<file path="config.mk">
export PLATFORM = asap7
export DESIGN_NAME = atr_parser
export DESIGN_NICKNAME = d
export VERILOG_FILES = /design/src/rtl/atr_parser_pkg.sv /design/src/rtl/atr_parser.sv
export SDC_FILE = /design/constraint.sdc
export NUM_CORES = 1
export LEC_CHECK = 0
export BUFFER_PORTS_ARGS = -buffer_cell BUFx4_ASAP7_75t_R
export CAP_MARGIN = 20
export CORE_MARGIN = 1
export CORE_UTILIZATION = 55
export CORNER = BC
export CTS_CLUSTER_DIAMETER = 25
export CTS_CLUSTER_SIZE = 12
export DETAILED_ROUTE_END_ITERATION = 8
export GPL_ROUTABILITY_DRIVEN = 0
export PLACE_DENSITY = 0.77
export REMOVE_ABC_BUFFERS = 1
export SETUP_SLACK_MARGIN = 40.0
export SKIP_CTS_REPAIR_TIMING = 1
export SLEW_MARGIN = 20
export SYNTH_ARGS = -nofsm -noshare
export SYNTH_HDL_FRONTEND = slang
export SYNTH_SLANG_ARGS = --single-unit
</file>
<file path="constraint.sdc">
# times in ps, capacitances in fF
create_clock -name clk -period 270 [get_ports clk]
set_clock_uncertainty 20 [all_clocks]
set_input_delay 54 -clock clk [delete_from_list [all_inputs] [get_ports clk]]
set_output_delay 54 -clock clk [all_outputs]
set_load 2 [all_outputs]
</file>
<file path="src/rtl/atr_parser_pkg.sv">
// Shared definitions for the ATR parser and the ISO7816-3 master:
// FSM state encoding, error codes and the TS convention bytes.
package atr_parser_pkg;

  typedef enum logic [2:0] {
    ST_IDLE  = 3'd0,
    ST_TS    = 3'd1,
    ST_T0    = 3'd2,
    ST_IFACE = 3'd3,
    ST_HIST  = 3'd4,
    ST_TCK   = 3'd5,
    ST_DONE  = 3'd6,
    ST_ERR   = 3'd7
  } atr_state_t;

  localparam logic [1:0] ERR_NONE     = 2'd0;
  localparam logic [1:0] ERR_BAD_TS   = 2'd1;
  localparam logic [1:0] ERR_TCK      = 2'd2;
  localparam logic [1:0] ERR_OVERFLOW = 2'd3;

  localparam logic [7:0] TS_DIRECT  = 8'h3B;
  localparam logic [7:0] TS_INVERSE = 8'h3F;

  localparam logic [7:0] TA1_DEFAULT = 8'h11;

endpackage

</file>
<file path="src/rtl/atr_parser.sv">
// ATR parser: walks an ISO7816-3 Answer-To-Reset byte stream, captures
// TA1/TC1/first protocol/K, forwards historical bytes and checks TCK.
// Ports:
//   clk, reset          clock and synchronous active-high reset
//   start               pulse: abort any parse and arm for a new ATR
//   rxData, rxValid     convention-corrected byte stream from the master
//   busy                parse in progress (TS..TCK)
//   atrDone, atrError   sticky completion flags, errorCode gives the cause
//   ta1, tc1            captured interface bytes of group 1 (or defaults)
//   firstProtocol       T from TD1, histLen = K from T0
//   histData, histValid historical byte stream, one strobe per byte
module atr_parser
  import atr_parser_pkg::*;
#(
  parameter int unsigned MAX_ATR_BYTES = 33,
  parameter int unsigned MAX_GROUPS    = 8
) (
  input  logic       clk,
  input  logic       reset,
  input  logic       start,
  input  logic [7:0] rxData,
  input  logic       rxValid,
  output logic       busy,
  output logic       atrDone,
  output logic       atrError,
  output logic [1:0] errorCode,
  output logic [7:0] ta1,
  output logic [7:0] tc1,
  output logic [3:0] firstProtocol,
  output logic [3:0] histLen,
  output logic [7:0] histData,
  output logic       histValid
);

  localparam int unsigned CNT_W = $clog2(MAX_ATR_BYTES + 2);
  localparam int unsigned GRP_W = $clog2(MAX_GROUPS + 2);

  atr_state_t       state;
  logic [3:0]       yMask;        // {TD, TC, TB, TA} still expected in this group
  logic [GRP_W-1:0] groupIdx;
  logic             tckRequired;
  logic [7:0]       xorAcc;
  logic [CNT_W-1:0] byteCnt;
  logic [3:0]       histCnt;
  logic             byteAtLimit;

  // The next accepted byte would be byte MAX_ATR_BYTES+1.
  assign byteAtLimit = (byteCnt == CNT_W'(MAX_ATR_BYTES));

  // Parser FSM with registered outputs. Zero-byte skips (empty Y, K done)
  // take one cycle each and do not consume rxValid.
  always_ff @(posedge clk) begin
    if (reset) begin
      state         <= ST_IDLE;
      busy          <= 1'b0;
      atrDone       <= 1'b0;
      atrError      <= 1'b0;
      errorCode     <= ERR_NONE;
      ta1           <= TA1_DEFAULT;
      tc1           <= 8'h00;
      firstProtocol <= 4'h0;
      histLen       <= 4'h0;
      histData      <= 8'h00;
      histValid     <= 1'b0;
      yMask         <= 4'h0;
      groupIdx      <= '0;
      tckRequired   <= 1'b0;
      xorAcc        <= 8'h00;
      byteCnt       <= '0;
      histCnt       <= 4'h0;
    end else begin
      histValid <= 1'b0;
      if (start) begin
        // Start wins over a coincident byte and clears everything captured.
        state         <= ST_TS;
        busy          <= 1'b1;
        atrDone       <= 1'b0;
        atrError      <= 1'b0;
        errorCode     <= ERR_NONE;
        ta1           <= TA1_DEFAULT;
        tc1           <= 8'h00;
        firstProtocol <= 4'h0;
        histLen       <= 4'h0;
        histData      <= 8'h00;
        yMask         <= 4'h0;
        groupIdx      <= '0;
        tckRequired   <= 1'b0;
        xorAcc        <= 8'h00;
        byteCnt       <= '0;
        histCnt       <= 4'h0;
      end else if (rxValid && busy && byteAtLimit) begin
        state     <= ST_ERR;
        busy      <= 1'b0;
        atrError  <= 1'b1;
        errorCode <= ERR_OVERFLOW;
      end else begin
        case (state)
          ST_TS: begin
            if (rxValid) begin
              byteCnt <= byteCnt + CNT_W'(1);
              if (rxData == TS_DIRECT || rxData == TS_INVERSE) begin
                state <= ST_T0;
              end else begin
                state     <= ST_ERR;
                busy      <= 1'b0;
                atrError  <= 1'b1;
                errorCode <= ERR_BAD_TS;
              end
            end
          end
          ST_T0: begin
            if (rxValid) begin
              byteCnt  <= byteCnt + CNT_W'(1);
              histLen  <= rxData[3:0];
              yMask    <= rxData[7:4];
              groupIdx <= GRP_W'(1);
              xorAcc   <= rxData;
              state    <= ST_IFACE;
            end
          end
          ST_IFACE: begin
            if (yMask == 4'h0) begin
              state <= ST_HIST;
            end else if (rxValid) begin
              byteCnt <= byteCnt + CNT_W'(1);
              xorAcc  <= xorAcc ^ rxData;
              if (yMask[0]) begin
                if (groupIdx == GRP_W'(1)) ta1 <= rxData;
                yMask[0] <= 1'b0;
              end else if (yMask[1]) begin
                yMask[1] <= 1'b0;
              end else if (yMask[2]) begin
                if (groupIdx == GRP_W'(1)) tc1 <= rxData;
                yMask[2] <= 1'b0;
              end else begin
                if (groupIdx == GRP_W'(1)) firstProtocol <= rxData[3:0];
                if (rxData[3:0] != 4'h0) tckRequired <= 1'b1;
                if (groupIdx == GRP_W'(MAX_GROUPS)) begin
                  state     <= ST_ERR;
                  busy      <= 1'b0;
                  atrError  <= 1'b1;
                  errorCode <= ERR_OVERFLOW;
                end else begin
                  yMask    <= rxData[7:4];
                  groupIdx <= groupIdx + GRP_W'(1);
                end
              end
            end
          end
          ST_HIST: begin
            if (histCnt == histLen) begin
              // K=0: leave without consuming a byte.
              if (tckRequired) begin
                state <= ST_TCK;
              end else begin
                state   <= ST_DONE;
                busy    <= 1'b0;
                atrDone <= 1'b1;
              end
            end else if (rxValid) begin
              byteCnt   <= byteCnt + CNT_W'(1);
              xorAcc    <= xorAcc ^ rxData;
              histData  <= rxData;
              histValid <= 1'b1;
              histCnt   <= histCnt + 4'd1;
              if (histCnt + 4'd1 == histLen) begin
                if (tckRequired) begin
                  state <= ST_TCK;
                end else begin
                  state   <= ST_DONE;
                  busy    <= 1'b0;
                  atrDone <= 1'b1;
                end
              end
            end
          end
          ST_TCK: begin
            if (rxValid) begin
              byteCnt <= byteCnt + CNT_W'(1);
              xorAcc  <= xorAcc ^ rxData;
              busy    <= 1'b0;
              if ((xorAcc ^ rxData) == 8'h00) begin
                state   <= ST_DONE;
                atrDone <= 1'b1;
              end else begin
                state     <= ST_ERR;
                atrError  <= 1'b1;
                errorCode <= ERR_TCK;
              end
            end
          end
          default: ;  // IDLE, DONE, ERR hold everything and ignore bytes
        endcase
      end
    end
  end

endmodule
</file>
Word-level counts from Yosys, hierarchy flattened
Cells that the tools add are included.
{"block": "op_classes", "addsub": 3, "eq_ne": 59, "reduce_logical": 34, "n_bitwise": 8, "mux": 96}
{"op": "$ne 4x4->1 const B", "count": 17}
{"op": "$mux 3", "count": 15}
{"op": "$mux 4", "count": 11}
{"op": "$mux 1", "count": 40}
{"op": "$ne 3x3->1 const B", "count": 13}
{"op": "$ne 5x5->1 const B", "count": 7}
{"op": "$reduce_and 11->1", "count": 3}
{"op": "$mux 8", "count": 4}
{"op": "$pmux 8 s4", "count": 1}
{"op": "$mux 2", "count": 14}
{"op": "$reduce_and 8->1", "count": 3}
{"op": "$ne 2x2->1 const B", "count": 10}
{"op": "$mux 6", "count": 3}
{"op": "$pmux 6 s3", "count": 1}
{"op": "$reduce_and 6->1", "count": 3}
{"op": "$eq 8x6->1 const B", "count": 2}
{"op": "$pmux 4 s2", "count": 2}
{"op": "$pmux 3 s5", "count": 1}
{"op": "$reduce_and 12->1", "count": 1}
{"op": "$reduce_bool 4->1", "count": 3}
{"op": "$reduce_bool 6->1", "count": 2}
{"op": "$reduce_and 5->1", "count": 2}
{"op": "$reduce_and 9->1", "count": 1}
{"op": "$add 4x1->4 const B", "count": 2}
{"op": "27 further kinds", "count": 39}
{"block": "word_totals", "elab_cells": 221, "reg_bits": 68, "input_bits": 12}

Logic depth before layout (Yosys ltp)
Gate-level depths: netlist of run 1.
{"block": "logic_depth", "depth_word": 10, "mapped_depth": 9, "mapped_depth_nobuf": 6}

Worst setup path before layout of run 1
OpenSTA, ideal clock, no wires.
{"block": "synth_path", "kind": "input to register", "startpoint": "input rxValid", "endpoint": "register groupIdx[3]", "arrival_time_ps": 220.6, "n_path_buf": 2, "required_time_ps": 234.7, "path_slack_ps": 14.0, "stages": 8, "path_cell_list": "BUFx4f INVx3 OR5x1 BUFx3 AND4x2 AND5x1 XNOR2x2 AND3x1"}
{"block": "synth_between", "elab_chain_cells": 4}
{"element": "from (decl)", "line_no": "atr_parser.sv:22", "rtl": "input logic rxValid,"}
{"element": "$logic_and 1x1->1 (2 in a row)", "line_no": "atr_parser.sv:91", "rtl": "end else if (rxValid && busy && byteAtLimit) begin"}
{"element": "$not 1->1 (no source line)"}
{"element": "$reduce_and 9->1 (no source line) (*)"}
{"element": "to (signal assigned)", "line_no": "atr_parser.sv:145", "rtl": "groupIdx <= groupIdx + GRP_W'(1);"}
{"element": "to (decl)", "line_no": "atr_parser.sv:40", "rtl": "logic [GRP_W-1:0] groupIdx;"}
Mark *: on every way between the ends. The rest lies on a longest branch, timed or not.
A chain may end at the register's enable or synchronous reset.

Worst setup path after layout of run 1
{"block": "layout_path", "startpoint": "register byteCnt[0]", "endpoint": "register xorAcc[7]"}
{"block": "layout_between", "elab_chain_cells": 4}
{"element": "from (decl)", "line_no": "atr_parser.sv:43", "rtl": "logic [CNT_W-1:0] byteCnt;"}
{"element": "from (signal assigned)", "line_no": "atr_parser.sv:100", "rtl": "byteCnt <= byteCnt + CNT_W'(1);"}
{"element": "from (signal assigned)", "line_no": "atr_parser.sv:113", "rtl": "byteCnt <= byteCnt + CNT_W'(1);"}
{"element": "from (signal assigned)", "line_no": "atr_parser.sv:125", "rtl": "byteCnt <= byteCnt + CNT_W'(1);"}
{"element": "$eq 6x6->1", "line_no": "atr_parser.sv:48", "rtl": "assign byteAtLimit = (byteCnt == CNT_W'(MAX_ATR_BYTES));"}
{"element": "$logic_and 1x1->1", "line_no": "atr_parser.sv:91"}
{"element": "$not 1->1 (no source line)"}
{"element": "$reduce_and 5->1 (no source line)"}
{"element": "to (signal assigned)", "line_no": "atr_parser.sv:117", "rtl": "xorAcc <= rxData;"}
{"element": "to (signal assigned)", "line_no": "atr_parser.sv:126", "rtl": "xorAcc <= xorAcc ^ rxData;"}
{"element": "to (signal assigned)", "line_no": "atr_parser.sv:162", "rtl": "xorAcc <= xorAcc ^ rxData;"}
{"element": "to (decl)", "line_no": "atr_parser.sv:42", "rtl": "logic [7:0] xorAcc;"}
Every way passes these cells.

==> results of run 1 <==
-- critical path: stages (launching register included) --
cell and delay [ps]:
DFFHQNx2 51, OR2x2 19, OR5x1 37, NAND2x1 28, NOR3x2 20, BUFx6f 21
AO21x1 18, AO32x1 22
-- per-layer routing --
| layer | part of all wire [%] | wire length [um] |
|---|---|---|
| M3 | 49 | 568 |
| M5 | 4.1 | 47 |
| M2 | 37 | 431 |
| M4 | 9.4 | 108 |
| M6 | 0 | 0 |
| M7 | 0 | 0 |
-- flip-flops by register name (all words and copies together), names as in the netlist --
name,count
byteCnt,6
tc1,8
firstProtocol,4
atrDone,1
atrError,1
xorAcc,8
tckRequired,1
yMask,4
histLen,4
state,3
histCnt,4
ta1,8
busy,1
groupIdx,4
errorCode,2
histData,8
histValid,1
-- logic make-up after synthesis --
kind of cell,synth area share (%)
DFF,34.8
AOI/OAI and AO/OA,21.2
and+or+nand+nor,28.0
xor gates and xnor gates,6.47
buffers and inverters,9.51
-- layout make-up --
class	count	area (um^2)	area share [%]
Clock buffer	12	1.76	2.56
Clock inverter	3	0.262	0.381
Inverter	54	2.42	3.51
Multi-Input combinational cell	297	32.8	47.6
Sequential cell	68	20.0	29.0
Tap cell	74	2.16	3.13
Timing Repair Buffer	95	9.52	13.8
-- through the flow --
stage | setup TNS, ps | util [%]
floorplan | -148 | -
global placement | 0 | 61.7
detailed placement | 0 | 61.7
CTS | 0 | 63.7
global route | 0 | 68.0
finish | 0 | 68.0
-- cells in the final DEF, fill, tap and decap left out, types with 10 or more instances in the layout --
master and n:
OAI21x1 14, DFFHQNx1 58, DFFHQNx2 10, AO21x1 19, BUFx3 35, AND2x2 15
BUFx2 11, NAND2x1 48, OR3x1 18, INVx1 51, XOR2x2 14, NOR2x1 25
OR4x1 10, BUFx4 49, AND3x1 14, OA211x2 39, AO32x1 10
-- worst paths after layout --
path,start,to,slack [ps],depth (start not counted)
hold reg to reg,atrError,atrError,18,1
setup reg to reg,byteCnt[0],xorAcc[7],27,7
setup / recovery,byteCnt[0],xorAcc[7],27,7
hold / removal,rxData[4],xorAcc[4],12,2
-- report_power, final --
| group | leakage (nW) | internal, mW | switching, mW |
|---|---|---|---|
| clock network | 1.73 | 0.175 | 0.148 |
| logic | 36.7 | 0.0719 | 0.0826 |
| registers | 11.6 | 0.388 | 0.00916 |
| total | 50.0 | 0.635 | 0.240 |
==> key figures, run 1 <==
Run status
  • Outcome: finished clean

Floorplanning
  • Width of the die: 12.2 um
  • Die Area: 148 um^2
  • Starting Density: 56.2%
  • Die Y: 12.2 um
  • IO Pins: 50
  • Core ar.: 101 um^2
  • Cell Rows: 37

CTS
  • CTS tree: done
  • Clock root buffer: BUFx2
  • Clock Latency Late Sink: 47 ps
  • CTS clk-pin slew, worst paths: 27 ps
  • Longest Clk Path Bufs: 2
  • CTS buffer count: 9
  • H-tree Lvls: 3
  • Clk sinks: 68

Drt
  • Number of nets with antenna violations after routing: 0
  • Vias per cell: 7.20
  • Drt total wl: 1160 um
  • DRT Pass-1 Iters: 6
  • Initial DRC Count: 134
  • Drt wl/cell: 1.92 um
  • Via count: 4343
  • Remaining DRCs: 0

GRT
  • GR Util M2: 19.7%
  • M3 Resource Use GR: 18.1%
  • GRT Util Overall: 9.03%
  • GR Overflow Total: 0
  • Routing usage on M4: 2.86%
  • Vias in the first global route: 3888
  • First-pass GRT wire length: 1760 um
  • Largest net degree at the start of global routing: 60
  • GR peak layer: M2

Logic synthesis
  • Top-count cell post-synth: DFFHQNx1
  • Synth top cells by count: DFFHQNx1 (68), INVx1 (52), NAND2x1 (51)
  • Sequential element share of the synthesized area: 34.8%
  • Synth Area per Inst: 0.125 um^2
  • Synthesis warning total: 1
  • FF+latch count, synth: 68
  • Post-synth top area cell: DFFHQNx1
  • Synth top area share: 34.8%
  • Mapped Cells: 455
  • Ys async rst share: 0%
  • Synth cell types: 36
  • Ys flop type: DFFHQNx1
  • Post-Syn Area: 57.0 um^2
  • Ranking of synthesized cells by area: DFFHQNx1 (35%), OA211x2 (8.0%), NAND2x1 (7.8%)

STA
  • Crit path setup slack, layout: 26.9 ps
  • Unrepaired setup endpoints after global routing: yes
  • # setup viols final: 0
  • Crit path time final: 243 ps
  • Hold_ws: 11.6 ps
  • Max-slew violations: 0
  • Maximum clock rate: 4.11 GHz
  • Final Hold Fails: 0
  • Tcrit/Tclk final: 90.0%
  • Slew margin rel.: 74.4%
  • Worst-Margin Slew: 82.0 ps

Setup path
  • Startpoint Class: flip-flop
  • Worst EP required: 296 ps
  • Critical Path Fanout Max: 14
  • Worst EP arrival: 269 ps
  • Crit. End Element: flip-flop
  • Worst setup path class: flip-flop to flip-flop

Job
  • Max-cap violation count: 0

Placement
  • Count of input and output buffers: 49
  • Placed cell area: 62.6 um^2
  • Detailed Place HPWL: 781 um
  • Setup WS pre-CTS: 9.97 ps
  • Placed cells: 558

Cells and area
  • Share of cells above drive strength 1: 44.2%
  • Antenna Cells: 0
  • Fin nets: 537
  • Post-Layout Cell Count: 603
  • Fillers: 530
  • Layout area overhead: 20.9%
  • Finished Cell Area: 68.9 um^2

Pwr
  • Leak: 50.0 nW
  • Pwr/cell area: 12700 mW/mm^2
  • IR drop worst, VDD: 0.00536 V
  • Total Power: 0.876 mW

Min path
  • Min-Delay Path Class: primary input to flip-flop
No activity file was read; power rests on OpenSTA's default activity.
==> run 2: changes to the inputs <==
- CORE_UTILIZATION: 55 -> 52
- PLACE_DENSITY: 0.77 -> 0.74
==> run 2 against run 1 <==
Net effect: via count fell by 1.2%; worst hold slack gained 0.12 ps; sequential power about the same.
==> key figures, run 2 (synthesized netlist as in run 1, its figures left out) <==
Run status
  • Outcome: finished clean

GRT
  • GRT Util Overall: 8.76%
  • Vias in the first global route: 3795
  • First-pass GRT wire length: 1750 um
  • GR Overflow Total: 0
  • Largest net degree at the start of global routing: 60

Placement
  • Placed cells: 561
  • Detailed Place HPWL: 789 um
  • Count of input and output buffers: 49
  • Placed cell area: 62.8 um^2
  • Setup WS pre-CTS: 6.90 ps

Drt
  • DRT Pass-1 Iters: 4
  • Initial DRC Count: 72
  • Drt total wl: 1140 um
  • Via count: 4290
  • Number of nets with antenna violations after routing: 0
  • Remaining DRCs: 0
  • Vias per cell: 7.04
  • WL M4: 100 um
  • Wire length on M2: 451 um
  • Drt wl/cell: 1.88 um
  • WL M3: 546 um

Cells and area
  • Area of the multi-input gates: 32.9 um^2
  • Most frequent cells in the layout: DFFHQNx1 (58), INVx1 (52), BUFx4 (49)
  • Fillers: 555
  • Share of cells above drive strength 1: 44.5%
  • FF/Latch Area: 20.0 um^2
  • Fin nets: 540
  • Most common cell after layout, fill and taps aside: DFFHQNx1
  • Layout area overhead: 21.6%
  • Finished Cell Area: 69.3 um^2
  • Antenna Cells: 0
  • Final core utilization: 64.8%
  • Post-Layout Cell Count: 609

Floorplanning
  • IO Pins: 50
  • Starting Density: 53.3%
  • Width of the die: 12.5 um
  • Die Area: 156 um^2
  • Die Y: 12.5 um
  • Core ar.: 107 um^2
  • Cell Rows: 38

Setup path
  • Worst EP required: 295 ps
  • Startpoint Class: flip-flop
  • Crit. End Element: flip-flop
  • Worst EP arrival: 266 ps
  • Critical Path Fanout Max: 6
  • Worst setup path class: flip-flop to flip-flop

CTS
  • CTS clk-pin slew, worst paths: 26 ps
  • CTS tree: done
  • CTS buffer count: 9
  • Longest Clk Path Bufs: 2
  • Clk sinks: 68
  • H-tree Lvls: 3
  • Clock Latency Late Sink: 48 ps
  • Clock root buffer: BUFx2

STA
  • Tcrit/Tclk final: 89.2%
  • Slew margin rel.: 58.4%
  • Hold_ws: 11.7 ps
  • Max-slew violations: 0
  • Unrepaired setup endpoints after global routing: yes
  • Worst-Margin Slew: 133 ps
  • Crit path setup slack, layout: 29.2 ps
  • Maximum clock rate: 4.15 GHz
  • TNS Setup: 0 ps
  • # setup viols final: 0
  • Final Hold Fails: 0
  • Crit path time final: 241 ps

Min path
  • Min-Delay Path Class: primary input to flip-flop

Pwr
  • IR drop worst, VDD: 0.00787 V
  • Leak: 50.2 nW
  • Total Power: 0.890 mW
  • Pwr/cell area: 12800 mW/mm^2

Job
  • Max-cap violation count: 0
## run 2: area by class of cell
class / instances / area share, %
sequential: 68 / 28.8
timing repair buffer: 98 / 14.0
clock inverter: 2 / 0.294
tap: 76 / 3.20
inverter: 54 / 3.47
multi-input combinational: 297 / 47.4
clock buffer: 14 / 2.82
## run 2: worst paths after layout
check	start	to	slack (ps)	cells after the start
max	histCnt[0]	state[2]	29	6
max reg2reg	histCnt[0]	state[2]	29	6
min reg2reg	atrDone	atrDone	18	1
min	reset	state[0]	12	3
## run 2: where the power goes
part           total [mW]  internal [mW]  leakage [nW]  switching [mW]
logic               0.160         0.0749          36.8          0.0847
clock network       0.335          0.187          1.83           0.147
registers           0.396          0.388          11.6         0.00784
## run 2: metal layers
| metal | GRT usage [%] | part of all wire [%] | vias to the layer above |
|---|---|---|---|
| M2 | 20.6 | 39 | 2280 |
| M5 | 3.52 | 3.9 | 0 |
| M7 | 0 | 0 | - |
| M6 | 0 | 0 | 0 |
| M3 | 16.9 | 48 | 256 |
| M4 | 1.99 | 8.7 | 47 |
| M1 | - | - | 1707 |
## run 2: critical path, cell delays in order (launching register included)
cell	delay [ps]
DFFHQNx2	56
XOR2x2	25
OR4x1	32
AO221x1	23
AO32x1	29
OR5x1	28
OA211x2	26
==> run 3: changes to the inputs <==
- clock period: 270 -> 285 ps (I/O delays scaled with it)
==> run 3 against run 2 <==
Net effect: power decreased by 11%; register-to-register slack improved by 12 ps; global-route usage about the same; combinational power decreased by 11%; non-clock buffer count decreased by 17; worst setup slack improved by 12 ps; sequential power decreased by 5.6%; sequential cell count unchanged.
==> key figures, run 3 (synthesized netlist as in run 1, its figures left out) <==
Run status
  • Outcome: finished clean

Placement
  • Setup WS pre-CTS: -1.08 ps
  • Placed cell area: 62.3 um^2
  • Count of input and output buffers: 49
  • Detailed Place HPWL: 783 um

Setup path
  • Startpoint Class: flip-flop
  • Worst EP required: 310 ps
  • Critical Path Fanout Max: 4
  • Crit-path slowest cell: DFFHQNx1
  • CP Cell Sequence: AND4x2 -> AOI211x1 -> AO221x1 -> AO32x1 -> OR5x1 -> OA211x2
  • Crit. End Element: flip-flop
  • Worst setup path class: flip-flop to flip-flop
  • Slowest stage delay, CP: 46 ps
  • Worst EP arrival: 269 ps

Floorplanning
  • Core ar.: 107 um^2
  • Die Y: 12.5 um
  • Starting Density: 53.3%
  • IO Pins: 50
  • Cell Rows: 38
  • Die Area: 156 um^2
  • Width of the die: 12.5 um

CTS
  • CTS tree: done
  • H-tree Lvls: 3
  • Longest Clk Path Bufs: 2
  • Clk sinks: 68
  • CTS buffer count: 9
  • CTS clk-pin slew, worst paths: 26 ps
  • Clock root buffer: BUFx2
  • Clock Latency Late Sink: 46 ps

Drt
  • WL M4: 87 um
  • WL M3: 542 um
  • Via count: 4205
  • Number of nets with antenna violations after routing: 0
  • DRT Pass-1 Iters: 3
  • Initial DRC Count: 78
  • Drt wl/cell: 1.89 um
  • Wire length on M2: 442 um
  • Remaining DRCs: 0
  • Drt total wl: 1120 um
  • Vias per cell: 7.12

GRT
  • GR Overflow Total: 0
  • GRT Util Overall: 8.77%
  • Largest net degree at the start of global routing: 60
  • First-pass GRT wire length: 1760 um
  • Vias in the first global route: 3800

Pwr
  • Pwr/cell area: 11900 mW/mm^2
  • Total Power: 0.790 mW
  • IR drop worst, VDD: 0.00482 V
  • Leak: 46.6 nW

STA
  • Worst-Margin Slew: 76.7 ps
  • Unrepaired setup endpoints after global routing: no
  • Tcrit/Tclk final: 85.5%
  • Final Hold Fails: 0
  • Max-slew violations: 0
  • Crit path time final: 244 ps
  • # setup viols final: 0
  • Maximum clock rate: 4.10 GHz
  • Crit path setup slack, layout: 41.3 ps
  • Slew margin rel.: 76.0%

Cells and area
  • Share of cells above drive strength 1: 41.4%
  • Layout area overhead: 16.8%
  • Fin nets: 523
  • Most common cell after layout, fill and taps aside: DFFHQNx1
  • Antenna Cells: 0
  • Finished Cell Area: 66.6 um^2
  • Most frequent cells in the layout: DFFHQNx1 (60), INVx1 (52), NAND2x1 (50)

Min path
  • Min-Delay Path Class: primary input to flip-flop

Job
  • Max-cap violation count: 0
run 3: worst paths after layout:
check	end	startpoint	cells after the start	slack (ps)
max	state[2]	yMask[3]	6	41
min	xorAcc[7]	rxData[7]	2	16
min reg2reg	atrDone	atrDone	1	17
max reg2reg	state[2]	yMask[3]	6	41
run 3: layout make-up:
cell class                      count  area [um^2]
Fill cell                         558         40.3
Multi-Input combinational cell    297         32.3
Sequential cell                    68         19.9
Timing Repair Buffer               81         8.00
Inverter                           54         2.41
Tap cell                           76         2.22
Clock buffer                       13         1.63
Clock inverter                      2        0.146
run 3: metrics by stage:
stage	TNS, ps	utilization (%)	std cells	hold WS [ps]
2_1_floorplan	-12.6	-	419	15.3
3_3_place_gp	0	58.3	556	16.4
3_5_place_dp	-3.56	58.3	556	16.6
4_1_cts	0	60.0	571	14.2
5_1_grt	0	62.3	591	12.4
6_report	0	62.3	591	15.8
run 3: routing by layer:
layer  GRT usage (%)  share of wire [%]  up-vias
M7                 0                  0        -
M6                 0                  0        0
M5              3.76                3.9        0
M4              1.96                7.8       45
M3              17.3                 49      228
M2              19.9                 40     2260
M1                 -                  -     1672
run 3: worst max-delay path, delay by kind of cell (launching register included):
| family | cells | cell delay [ps] |
|---|---|---|
| compound gates | 4 | 111 |
| simple gates | 2 | 64 |
| flops | 1 | 46 |
run 3: where the power goes:
| part | leakage [nW] | internal [mW] | switching, mW |
|---|---|---|---|
| registers | 11.5 | 0.367 | 0.00659 |
| logic | 33.7 | 0.0636 | 0.0782 |
| clock network | 1.45 | 0.144 | 0.130 |
| total | 46.6 | 0.574 | 0.215 |
